<file path="src/rtl/riscv_exec_unit.sv">
// RV32I/RV64I integer execute stage with optional M-extension.
// Single-cycle ALU/multiply results; divide/remainder via a restoring divider (one quotient bit per cycle).
module riscv_exec_unit #(
   parameter int XLEN     = 32,
   parameter int ENABLE_M = 1
) (
   input  logic            clk,
   input  logic            rst_n,
   input  logic            in_valid,
   output logic            in_ready,
   input  logic [6:0]      opcode,
   input  logic [2:0]      funct3,
   input  logic [6:0]      funct7,
   input  logic [XLEN-1:0] imm,
   input  logic [XLEN-1:0] pc,
   input  logic [XLEN-1:0] rs1,
   input  logic [XLEN-1:0] rs2,
   input  logic [4:0]      rd_addr,
   output logic            out_valid,
   input  logic            out_ready,
   output logic [4:0]      out_rd_addr,
   output logic            out_rd_we,
   output logic [XLEN-1:0] out_rd,
   output logic            out_illegal
);

   localparam int SHW = $clog2(XLEN);
   localparam int CW  = SHW + 1;

   localparam logic [6:0] OPC_LUI    = 7'b0110111;
   localparam logic [6:0] OPC_AUIPC  = 7'b0010111;
   localparam logic [6:0] OPC_OP_IMM = 7'b0010011;
   localparam logic [6:0] OPC_OP     = 7'b0110011;

   localparam logic [6:0] F7_BASE = 7'b0000000;
   localparam logic [6:0] F7_ALT  = 7'b0100000;
   localparam logic [6:0] F7_MULDIV = 7'b0000001;

   typedef enum logic {IDLE, MULDIV} state_t;

   state_t          state_reg;

   logic [XLEN-1:0] div_quo_reg;
   logic [XLEN-1:0] div_rem_reg;
   logic [XLEN-1:0] div_divisor_reg;
   logic [XLEN-1:0] div_rs1_reg;
   logic [CW-1:0]   div_count_reg;
   logic            div_neg_q_reg;
   logic            div_neg_r_reg;
   logic            div_zero_reg;
   logic            div_is_rem_reg;
   logic            div_we_reg;

   // ------------------------------------------------------------------
   // Single-cycle datapath
   // ------------------------------------------------------------------
   logic [XLEN-1:0] operand_b;
   logic [SHW-1:0]  shamt;
   logic [XLEN-1:0] add_res;
   logic [XLEN-1:0] sub_res;
   logic [XLEN-1:0] sll_res;
   logic [XLEN-1:0] srl_res;
   logic [XLEN-1:0] sra_res;
   logic [XLEN-1:0] slt_res;
   logic [XLEN-1:0] sltu_res;
   logic [XLEN-1:0] mul_result;

   assign operand_b = (opcode == OPC_OP_IMM) ? imm : rs2;
   assign shamt     = operand_b[SHW-1:0];
   assign add_res   = rs1 + operand_b;
   assign sub_res   = rs1 - rs2;
   assign sll_res   = rs1 << shamt;
   assign srl_res   = rs1 >> shamt;
   assign sra_res   = $unsigned($signed(rs1) >>> shamt);
   assign slt_res   = {{(XLEN-1){1'b0}}, ($signed(rs1) < $signed(operand_b))};
   assign sltu_res  = {{(XLEN-1){1'b0}}, (rs1 < operand_b)};

   generate
      if (ENABLE_M != 0) begin : g_mul
         // Operands sign/zero-extended to 2*XLEN: the truncated product is exact for every MUL variant.
         logic            sign_a;
         logic            sign_b;
         logic [2*XLEN-1:0] ext_a;
         logic [2*XLEN-1:0] ext_b;
         logic [2*XLEN-1:0] prod;

         assign sign_a = (funct3[1:0] != 2'b11) && rs1[XLEN-1];
         assign sign_b = (funct3[1:0] == 2'b01) && rs2[XLEN-1];
         assign ext_a  = {{XLEN{sign_a}}, rs1};
         assign ext_b  = {{XLEN{sign_b}}, rs2};
         assign prod   = ext_a * ext_b;
         assign mul_result = (funct3[1:0] == 2'b00) ? prod[XLEN-1:0] : prod[2*XLEN-1:XLEN];
      end else begin : g_no_mul
         assign mul_result = '0;
      end
   endgenerate

   logic [XLEN-1:0] alu_result;
   logic            alu_legal;
   logic            start_div;

   always_comb begin
      alu_result = '0;
      alu_legal  = 1'b0;
      start_div  = 1'b0;
      case (opcode)
         OPC_LUI: begin
            alu_result = imm;
            alu_legal  = 1'b1;
         end
         OPC_AUIPC: begin
            alu_result = pc + imm;
            alu_legal  = 1'b1;
         end
         OPC_OP_IMM: begin
            alu_legal = 1'b1;
            case (funct3)
               3'b000: alu_result = add_res;
               3'b010: alu_result = slt_res;
               3'b011: alu_result = sltu_res;
               3'b100: alu_result = rs1 ^ imm;
               3'b110: alu_result = rs1 | imm;
               3'b111: alu_result = rs1 & imm;
               3'b001: begin
                  alu_result = sll_res;
                  alu_legal  = (imm[11:SHW] == '0);
               end
               default: begin
                  // imm[10] picks arithmetic vs logical right shift
                  alu_result = imm[10] ? sra_res : srl_res;
                  alu_legal  = !imm[11] && (imm[9:SHW] == '0);
               end
            endcase
         end
         OPC_OP: begin
            if (funct7 == F7_BASE) begin
               alu_legal = 1'b1;
               case (funct3)
                  3'b000:  alu_result = add_res;
                  3'b001:  alu_result = sll_res;
                  3'b010:  alu_result = slt_res;
                  3'b011:  alu_result = sltu_res;
                  3'b100:  alu_result = rs1 ^ rs2;
                  3'b101:  alu_result = srl_res;
                  3'b110:  alu_result = rs1 | rs2;
                  default: alu_result = rs1 & rs2;
               endcase
            end else if (funct7 == F7_ALT) begin
               if (funct3 == 3'b000) begin
                  alu_result = sub_res;
                  alu_legal  = 1'b1;
               end else if (funct3 == 3'b101) begin
                  alu_result = sra_res;
                  alu_legal  = 1'b1;
               end
            end else if ((funct7 == F7_MULDIV) && (ENABLE_M != 0)) begin
               alu_legal = 1'b1;
               if (funct3[2]) begin
                  start_div = 1'b1;
               end else begin
                  alu_result = mul_result;
               end
            end
         end
         default: begin
            alu_legal = 1'b0;
         end
      endcase
   end

   // ------------------------------------------------------------------
   // Divider setup: operate on magnitudes, fix signs on the last step
   // ------------------------------------------------------------------
   logic            div_signed;
   logic            rs1_neg;
   logic            rs2_neg;
   logic [XLEN-1:0] rs1_mag;
   logic [XLEN-1:0] rs2_mag;

   assign div_signed = !funct3[0];
   assign rs1_neg    = div_signed && rs1[XLEN-1];
   assign rs2_neg    = div_signed && rs2[XLEN-1];
   assign rs1_mag    = rs1_neg ? (~rs1 + 1'b1) : rs1;
   assign rs2_mag    = rs2_neg ? (~rs2 + 1'b1) : rs2;

   logic [XLEN:0]   rem_shift;
   logic [XLEN:0]   rem_diff;
   logic            q_bit;
   logic [XLEN-1:0] rem_next;
   logic [XLEN-1:0] quo_next;
   logic [XLEN-1:0] quo_final;
   logic [XLEN-1:0] rem_final;

   assign rem_shift = {div_rem_reg, div_quo_reg[XLEN-1]};
   assign rem_diff  = rem_shift - {1'b0, div_divisor_reg};
   assign q_bit     = !rem_diff[XLEN];
   assign rem_next  = q_bit ? rem_diff[XLEN-1:0] : rem_shift[XLEN-1:0];
   assign quo_next  = {div_quo_reg[XLEN-2:0], q_bit};

   always_comb begin
      quo_final = div_neg_q_reg ? (~quo_next + 1'b1) : quo_next;
      rem_final = div_neg_r_reg ? (~rem_next + 1'b1) : rem_next;
      if (div_zero_reg) begin
         quo_final = '1;
         rem_final = div_rs1_reg;
      end
   end

   assign in_ready = (state_reg == IDLE) && (!out_valid || out_ready);

   // ------------------------------------------------------------------
   // Control and output registers
   // ------------------------------------------------------------------
   always_ff @(posedge clk or negedge rst_n) begin
      if (!rst_n) begin
         state_reg       <= IDLE;
         out_valid       <= 1'b0;
         out_rd_addr     <= '0;
         out_rd_we       <= 1'b0;
         out_rd          <= '0;
         out_illegal     <= 1'b0;
         div_quo_reg     <= '0;
         div_rem_reg     <= '0;
         div_divisor_reg <= '0;
         div_rs1_reg     <= '0;
         div_count_reg   <= '0;
         div_neg_q_reg   <= 1'b0;
         div_neg_r_reg   <= 1'b0;
         div_zero_reg    <= 1'b0;
         div_is_rem_reg  <= 1'b0;
         div_we_reg      <= 1'b0;
      end else begin
         case (state_reg)
            IDLE: begin
               if (in_valid && in_ready) begin
                  out_rd_addr <= rd_addr;
                  if (start_div) begin
                     state_reg       <= MULDIV;
                     out_valid       <= 1'b0;
                     div_quo_reg     <= rs1_mag;
                     div_rem_reg     <= '0;
                     div_divisor_reg <= rs2_mag;
                     div_rs1_reg     <= rs1;
                     div_count_reg   <= CW'(XLEN);
                     div_zero_reg    <= (rs2 == '0);
                     div_neg_q_reg   <= (rs1_neg ^ rs2_neg) && (rs2 != '0);
                     div_neg_r_reg   <= rs1_neg;
                     div_is_rem_reg  <= funct3[1];
                     div_we_reg      <= (rd_addr != 5'd0);
                  end else begin
                     out_valid   <= 1'b1;
                     out_illegal <= !alu_legal;
                     out_rd_we   <= alu_legal && (rd_addr != 5'd0);
                     out_rd      <= alu_legal ? alu_result : '0;
                  end
               end else if (out_ready) begin
                  out_valid <= 1'b0;
               end
            end
            MULDIV: begin
               div_quo_reg   <= quo_next;
               div_rem_reg   <= rem_next;
               div_count_reg <= div_count_reg - 1'b1;
               if (div_count_reg == CW'(1)) begin
                  state_reg   <= IDLE;
                  out_valid   <= 1'b1;
                  out_illegal <= 1'b0;
                  out_rd_we   <= div_we_reg;
                  out_rd      <= div_is_rem_reg ? rem_final : quo_final;
               end
            end
            default: state_reg <= IDLE;
         endcase
      end
   end

endmodule

</file>
<file path="config.mk">
export PLATFORM = ihp-sg13g2
export DESIGN_NAME = riscv_exec_unit
export DESIGN_NICKNAME = d
export VERILOG_FILES = /design/src/rtl/riscv_exec_unit.sv
export SDC_FILE = /design/constraint.sdc
export NUM_CORES = 2
export LEC_CHECK = 0
export ABC_AREA = 1
export BUFFER_PORTS_ARGS = -buffer_cell sg13g2_buf_2
export CAP_MARGIN = 20
export CORE_MARGIN = 25
export CORE_UTILIZATION = 55
export DETAILED_ROUTE_END_ITERATION = 8
export PLACE_DENSITY = 0.79
export SLEW_MARGIN = 15
export SYNTH_ARGS = -nofsm -noshare
export SYNTH_HDL_FRONTEND = slang
export SYNTH_SLANG_ARGS = --single-unit
</file>
<file path="constraint.sdc">
create_clock -name clk -period 5.85 [get_ports clk]
set_input_delay 1.4625 -clock clk [delete_from_list [all_inputs] [get_ports clk]]
set_output_delay 1.4625 -clock clk [all_outputs]
set_load 0.1 [all_outputs]
</file>
# Word level (Yosys, flattened, before mapping)
# Cells that the tools add are included.
[totals] reg_bits=180 out_inout_bits=41 elab_cells=157
[op_classes] magnitude_cmp=2 reduce_logical=30 multipliers=1 add_sub_neg=9 n_shift=3 eq_ne=21 n_bitwise=12 n_mux=63
[op_table] op="$mux W32" count=25
[op_table] op="$pmux W32 S7" count=2
[op_table] op="$pmux W32 S2" count=3
[op_table] op="$add A32 B1 Y32 const B" count=4
[op_table] op="$not A32 Y32" count=4
[op_table] op="$pmux W32 S4" count=1
[op_table] op="$add A32 B32 Y32" count=2
[op_table] op="$and A32 B32 Y32" count=2
[op_table] op="$lt A32 B32 Y1" count=2
[op_table] op="$mul A33 B33 Y64" count=1
[op_table] op="$or A32 B32 Y32" count=2
[op_table] op="$xor A32 B32 Y32" count=2
[op_table] op="$sub A33 B32 Y33" count=1
[op_table] op="$logic_not A32 Y1" count=1
[op_table] op="$reduce_bool A32 Y1" count=1
[op_table] op="$shl A32 B5 Y32" count=1
[op_table] op="$shr A32 B5 Y32" count=1
[op_table] op="$sshr A32 B5 Y32" count=1
[op_table] op="$sub A32 B32 Y32" count=1
[op_table] op="$mux W1" count=23
[op_table] op="$eq A7 B6 Y1 const B" count=3
[op_table] op="$eq A7 B5 Y1 const B" count=2
[op_table] op="$logic_not A7 Y1" count=2
[op_table] op="$eq A3 B3 Y1 const B" count=4
[op_table] op="26 further kinds" count=50

# Longest topological paths before layout
[depth] word_depth=13 depth_mapped=84

# Worst setup path before layout
# Ideal clock, no wire load.
[synth_timing] path_kind="input-to-reg" startpoint="in rs1[1]" endpoint="reg out_rd[28]" setup_slack_ps=-316 path_buffers=6 path_stages=64 setup_time_ps=124 required_time_ps=5726 arrival_time_ps=6042 path_cell_list="buf_8 -> buf_8 -> nand2_1 -> xnor2_1 -> xnor2_1 -> xnor2_1 -> a21oi_1 -> xnor2_1 -> xnor2_1 -> xnor2_1 -> xor2_1 -> xor2_1 -> nand2_2 -> nand2_2 -> xor2_1 -> xor2_1 -> nor2_1 -> o21ai_1 -> [28 not listed] -> nand2b_2 -> buf_8 -> nand2_2 -> nand2_2 -> nand2_2 -> nand2_2 -> nand2_2 -> nand2_2 -> nand2_1 -> nand2_1 -> xnor2_1 -> o21ai_1 -> nand2_1 -> nand2_2 -> nand2_1 -> nand2_2 -> nand2_2 -> a21oi_2"
[synth_via] elab_chain_len=11 word_cells_on_any_way=21
[synth_rtl] item="from (decl)" line_no="16" rtl="input logic [XLEN-1:0] rs1,"
[synth_rtl] item="$mul A33 B33 Y64" line_no="91" rtl="assign prod = ext_a * ext_b;"
[synth_rtl] item="$mux W32" line_no="92" rtl="assign mul_result = (funct3[1:0] == 2'b00) ? prod[XLEN-1:0] : prod[2*XLEN-1:XLEN];"
[synth_rtl] item="$mux W32" line_no="158" rtl="if (funct3[2]) begin"
[synth_rtl] item="$mux W32" line_no="156" rtl="end else if ((funct7 == F7_MULDIV) && (ENABLE_M != 0)) begin"
[synth_rtl] item="$mux W32" line_no="148" rtl="end else if (funct7 == F7_ALT) begin"
[synth_rtl] item="$mux W32" line_no="136" rtl="if (funct7 == F7_BASE) begin"
[synth_rtl] item="$pmux W32 S4 *" line_no="106" rtl="case (opcode)"
[synth_rtl] item="$mux W32 *" line_no="254" rtl="out_rd <= alu_legal ? alu_result : '0;"
[synth_rtl] item="$mux W32 *" line_no="237" rtl="if (start_div) begin"
[synth_rtl] item="$mux W32 *" line_no="235" rtl="if (in_valid && in_ready) begin"
[synth_rtl] item="$pmux W32 S2 *" line_no="233" rtl="case (state_reg)"
[synth_rtl] item="to (signal assigned)" line_no="254"
[synth_rtl] item="to (signal assigned)" line_no="269" rtl="out_rd <= div_is_rem_reg ? rem_final : quo_final;"
[synth_rtl] item="to (decl)" line_no="23" rtl="output logic [XLEN-1:0] out_rd,"
# Mark *: on every way between the ends. The rest lies on a longest branch, timed or not. The select of a mux whose other input is x is not followed.
# A chain may end at the register's enable or synchronous reset.

# Worst setup path in the final report
[layout_timing] startpoint="in rs2[5]" endpoint="reg out_rd[18]"
[layout_via] elab_chain_len=11 word_cells_on_any_way=17
[layout_rtl] item="from (decl)" line_no="17" rtl="input logic [XLEN-1:0] rs2,"
[layout_rtl] item="$mul A33 B33 Y64" line_no="91"
[layout_rtl] item="$mux W32" line_no="92"
[layout_rtl] item="$mux W32" line_no="158"
[layout_rtl] item="$mux W32" line_no="156"
[layout_rtl] item="$mux W32" line_no="148"
[layout_rtl] item="$mux W32" line_no="136"
[layout_rtl] item="$pmux W32 S4 *" line_no="106"
[layout_rtl] item="$mux W32 *" line_no="254"
[layout_rtl] item="$mux W32 *" line_no="237"
[layout_rtl] item="$mux W32 *" line_no="235"
[layout_rtl] item="$pmux W32 S2 *" line_no="233"
# Marks and branches as above.

==> metrics.json <==
{
  "cts_num_sinks": 180,
  "gp_congestion": 0.715,
  "clock_latency_ns": 0.33,
  "relSlewSlack_pct": 78.2,
  "grt_setup_unrepaired": "yes",
  "post_synth_inst_count": 12300,
  "critical_path.endpoint_type": "register",
  "setup-violations-final": 32,
  "cp-start-kind": "input pin",
  "yosys-top-cells-area": "sg13g2_xor2_1 15%, sg13g2_nand2_1 13%, sg13g2_xnor2_1 11%",
  "clock_path_buffers": 3,
  "tritoncts.num_buffers": 49,
  "pin_count_of_the_biggest_net_entering_global_routing": 17,
  "n_antenna_cell": 0,
  "postLayoutSetupSlackWorst_ns": -1.97,
  "top_level_ports": 195,
  "dr_wl_metal4_um": 127000,
  "netlist.area_leader.share_pct": 14.7,
  "synth-seq-area-share_pct": 7.00,
  "drive_above_1_share_pct": 7.70,
  "routedWlPerCell_um": 29.7,
  "drtAntennaViolNets": 0,
  "worst_r2r_startpoint": "div_quo_reg[31]$_DFFE_PN0P_",
  "hold_class": "reg -> reg",
  "fmaxAchievable_mhz": 128,
  "finish.net_count": 16900,
  "grt_remaining_overflow": 0,
  "vias_per_cell": 6.74,
  "timing.setup.tns_ns": -52.87,
  "tritoncts": "built",
  "combinational_family_with_the_most_area_after_synthesis": "simple AND/OR/NAND/NOR gates",
  "timing.critical_path.fanout_max": 6,
  "synth_simple_gate_area_share_pct": 34.2,
  "reg_clk_slew_reported_paths_ns": 0.02,
  "cts_max_level": 5,
  "synth.lib_cells_used.distinct": 40,
  "finalHoldViolCount": 0,
  "netlist_area_before_placement_um2": 126000,
  "launching_element_of_the_worst_setup_path": "rs2[5]",
  "row_count": 126,
  "die_width_um": 528,
  "post_synthesis_compound_gate_area_fraction_pct": 19.6,
  "grt_first_pass_wirelength_um": 677000,
  "placeableCoreArea_um2": 227000,
  "max_fanout_violation_count": 1,
  "syn_nets": 12400,
  "hold_slack_ns": 0.290,
  "max_slew_violation_total_from_the_final_report": 0,
  "final.period_utilization_pct": 134,
  "buffer_type_at_the_clock_tree_root": "sg13g2_buf_16",
  "flow.area_growth_from_synthesis_pct": 28.3,
  "yosys_warnings": 1,
  "critical_path.slowest_cell": "sg13g2_xor2_1",
  "routed-wl-metal3_um": 178000,
  "failed_checks": "DRC, fanout limit, setup timing",
  "worst_path_arrival_time_ns": 7.99,
  "fin_crit_ns": 7.82,
  "min_delay_startpoint": "div_rem_reg[26]$_DFFE_PN0P_",
  "port_buffers": 194,
  "totalWireLength_um": 498000,
  "fp.dieH_um": 528,
  "tightestPinTransition_ns": 0.547,
  "antenna_found_initial": 0,
  "post_synthesis_xor_xnor_area_fraction_pct": 25.3,
  "grt_use_total_pct": 20.2,
  "crit_required_ns": 6.02,
  "skew_ns": 0.0404,
  "drt-metal2-wl_um": 180000,
  "dieArea_um2": 279000,
  "drt_drc_violations_left": 5,
  "setup.worst_path.class": "in -> reg",
  "ys_dominant_reg_cell": "sg13g2_dfrbpq_1",
  "synth_seq_cells": 180,
  "dp_hpwl_um": 356000,
  "detailroute.via_count": 113000,
  "start_util_pct": 55.3,
  "detailedRoute.firstPassIterationCount": 9,
  "synth_top_cell_by_area": "sg13g2_xor2_1",
  "detail_route.iter0.violations": 15100,
  "muxShareOfSynthArea_pct": 0.360,
  "max-cap-violations": 0,
  "vias_in_the_first_global_route": 94800,
  "syn_area_per_cell_um2": 10.3,
  "run_status": "complete, but fails checks",
  "timing.critical_path.slowest_cell_delay_ns": 0.30,
  "most_numerous_cell_on_the_critical_path": "sg13g2_buf_1",
  "tapcell.inserted": 0
}
## critical path: cells and delay by family
family	cells	cell delay, ns
compound gates	6	0.65
xor+xnor	7	1.37
buf+inv	32	2.61
simple gates	16	1.84
## stage by stage
step | worst slack [ns] | util [%] | std cells | cell area [um^2]
2_1_floorplan | -0.314 | - | 12300 | 126000
3_3_place_gp | -0.950 | 67.8 | 16200 | 154000
3_5_place_dp | -1.28 | 67.8 | 16200 | 154000
4_1_cts | -0.643 | 70.4 | 16600 | 160000
5_1_grt | -1.96 | 71.0 | 16800 | 162000
6_report | -1.97 | 71.0 | 16800 | 162000
## per-layer routing
metal	share of wire (%)	vias up	GRT usage, %
Metal5	2.6	-	0.469
Metal4	26	1776	8.45
Metal1	-	47700	-
Metal2	36	48100	46.4
Metal3	36	15400	28.1
## cell families (layout without fill, tap and decap cells)
kind of cell,count (synthesis),in the layout
flip-flops,180,180
multiplexers,25,25
AND/OR/NAND/NOR,5312,5312
buffers and inverters,2055,6542
AO/OA/AOI/OAI,2503,2503
XOR/XNOR,2197,2197
## synth_stat cells (36+ instances only)
cell                n
sg13g2_buf_4       67
sg13g2_inv_2       37
sg13g2_inv_1     1193
sg13g2_nor2_1    1061
sg13g2_xor2_1    1278
sg13g2_buf_1      408
sg13g2_nor2b_1    200
sg13g2_buf_16      52
sg13g2_nand3_1    458
sg13g2_o21ai_1    844
sg13g2_buf_2      198
sg13g2_buf_8       82
sg13g2_nor2_2      36
sg13g2_nand2_1   2304
sg13g2_a22oi_1    220
sg13g2_xnor2_1    919
sg13g2_a21oi_1   1019
sg13g2_nand4_1     59
sg13g2_nand2b_1   390
sg13g2_or2_1       46
sg13g2_a21o_1     366
sg13g2_and2_1     365
sg13g2_dfrbpq_1   180
sg13g2_nand2_2    230
sg13g2_nor3_1      76
sg13g2_a221oi_1    37
## cells in the final DEF (no fill, tap or decap), types with 46 or more instances in the layout
| master | n |
|---|---|
| sg13g2_inv_1 | 1189 |
| sg13g2_o21ai_1 | 844 |
| sg13g2_nor2b_1 | 188 |
| sg13g2_nand2_2 | 313 |
| sg13g2_nand2_1 | 2221 |
| sg13g2_buf_1 | 4557 |
| sg13g2_buf_16 | 69 |
| sg13g2_nand4_1 | 59 |
| sg13g2_dfrbpq_1 | 180 |
| sg13g2_a21o_1 | 365 |
| sg13g2_buf_8 | 156 |
| sg13g2_inv_2 | 50 |
| sg13g2_a21oi_1 | 956 |
| sg13g2_nand2b_1 | 388 |
| sg13g2_and2_1 | 364 |
| sg13g2_a21oi_2 | 80 |
| sg13g2_buf_2 | 433 |
| sg13g2_nor2_1 | 1044 |
| sg13g2_xor2_1 | 1278 |
| sg13g2_nand3_1 | 458 |
| sg13g2_or2_1 | 46 |
| sg13g2_buf_4 | 69 |
| sg13g2_nor2_2 | 53 |
| sg13g2_xnor2_1 | 919 |
| sg13g2_a22oi_1 | 220 |
| sg13g2_nor3_1 | 70 |
## cell type report
| type | count | area, um^2 |
|---|---|---|
| Inverter | 1246 | 6990 |
| Sequential cell | 180 | 8820 |
| Multi-Input combinational cell | 10000 | 101000 |
| Clock inverter | 12 | 65.3 |
| Fill cell | 9742 | 65900 |
| Timing Repair Buffer | 5235 | 42600 |
| Clock buffer | 49 | 2220 |
## repair_timing
| item | CTS | global route |
|---|---|---|
| hold buffers | 0 | 0 |
| setup buffers | 346 | 153 |
| pin swaps | 228 | 245 |
| gates resized for setup | 190 | 126 |
| endpoints found under the setup margin | 32 | 32 |
## final timing paths
| kind | slack, ns | endpoint | cells after the start |
|---|---|---|---|
| min | 0.29 | div_rem_reg[26]$_DFFE_PN0P_ | 2 |
| max in group asynchronous | 2.94 | out_rd[21]$_DFFE_PN0P_ | 7 |
| max reg2reg | -0.82 | out_rd[29]$_DFFE_PN0P_ | 58 |
| min in group asynchronous | 1.34 | div_we_reg$_DFFE_PN0P_ | 1 |
| max | -1.97 | out_rd[18]$_DFFE_PN0P_ | 61 |
| min reg2reg | 0.29 | div_rem_reg[26]$_DFFE_PN0P_ | 2 |
Power is left out: the tool's default activity adds up to more than one toggle a clock period on the data nets, which glitch-free logic cannot reach.
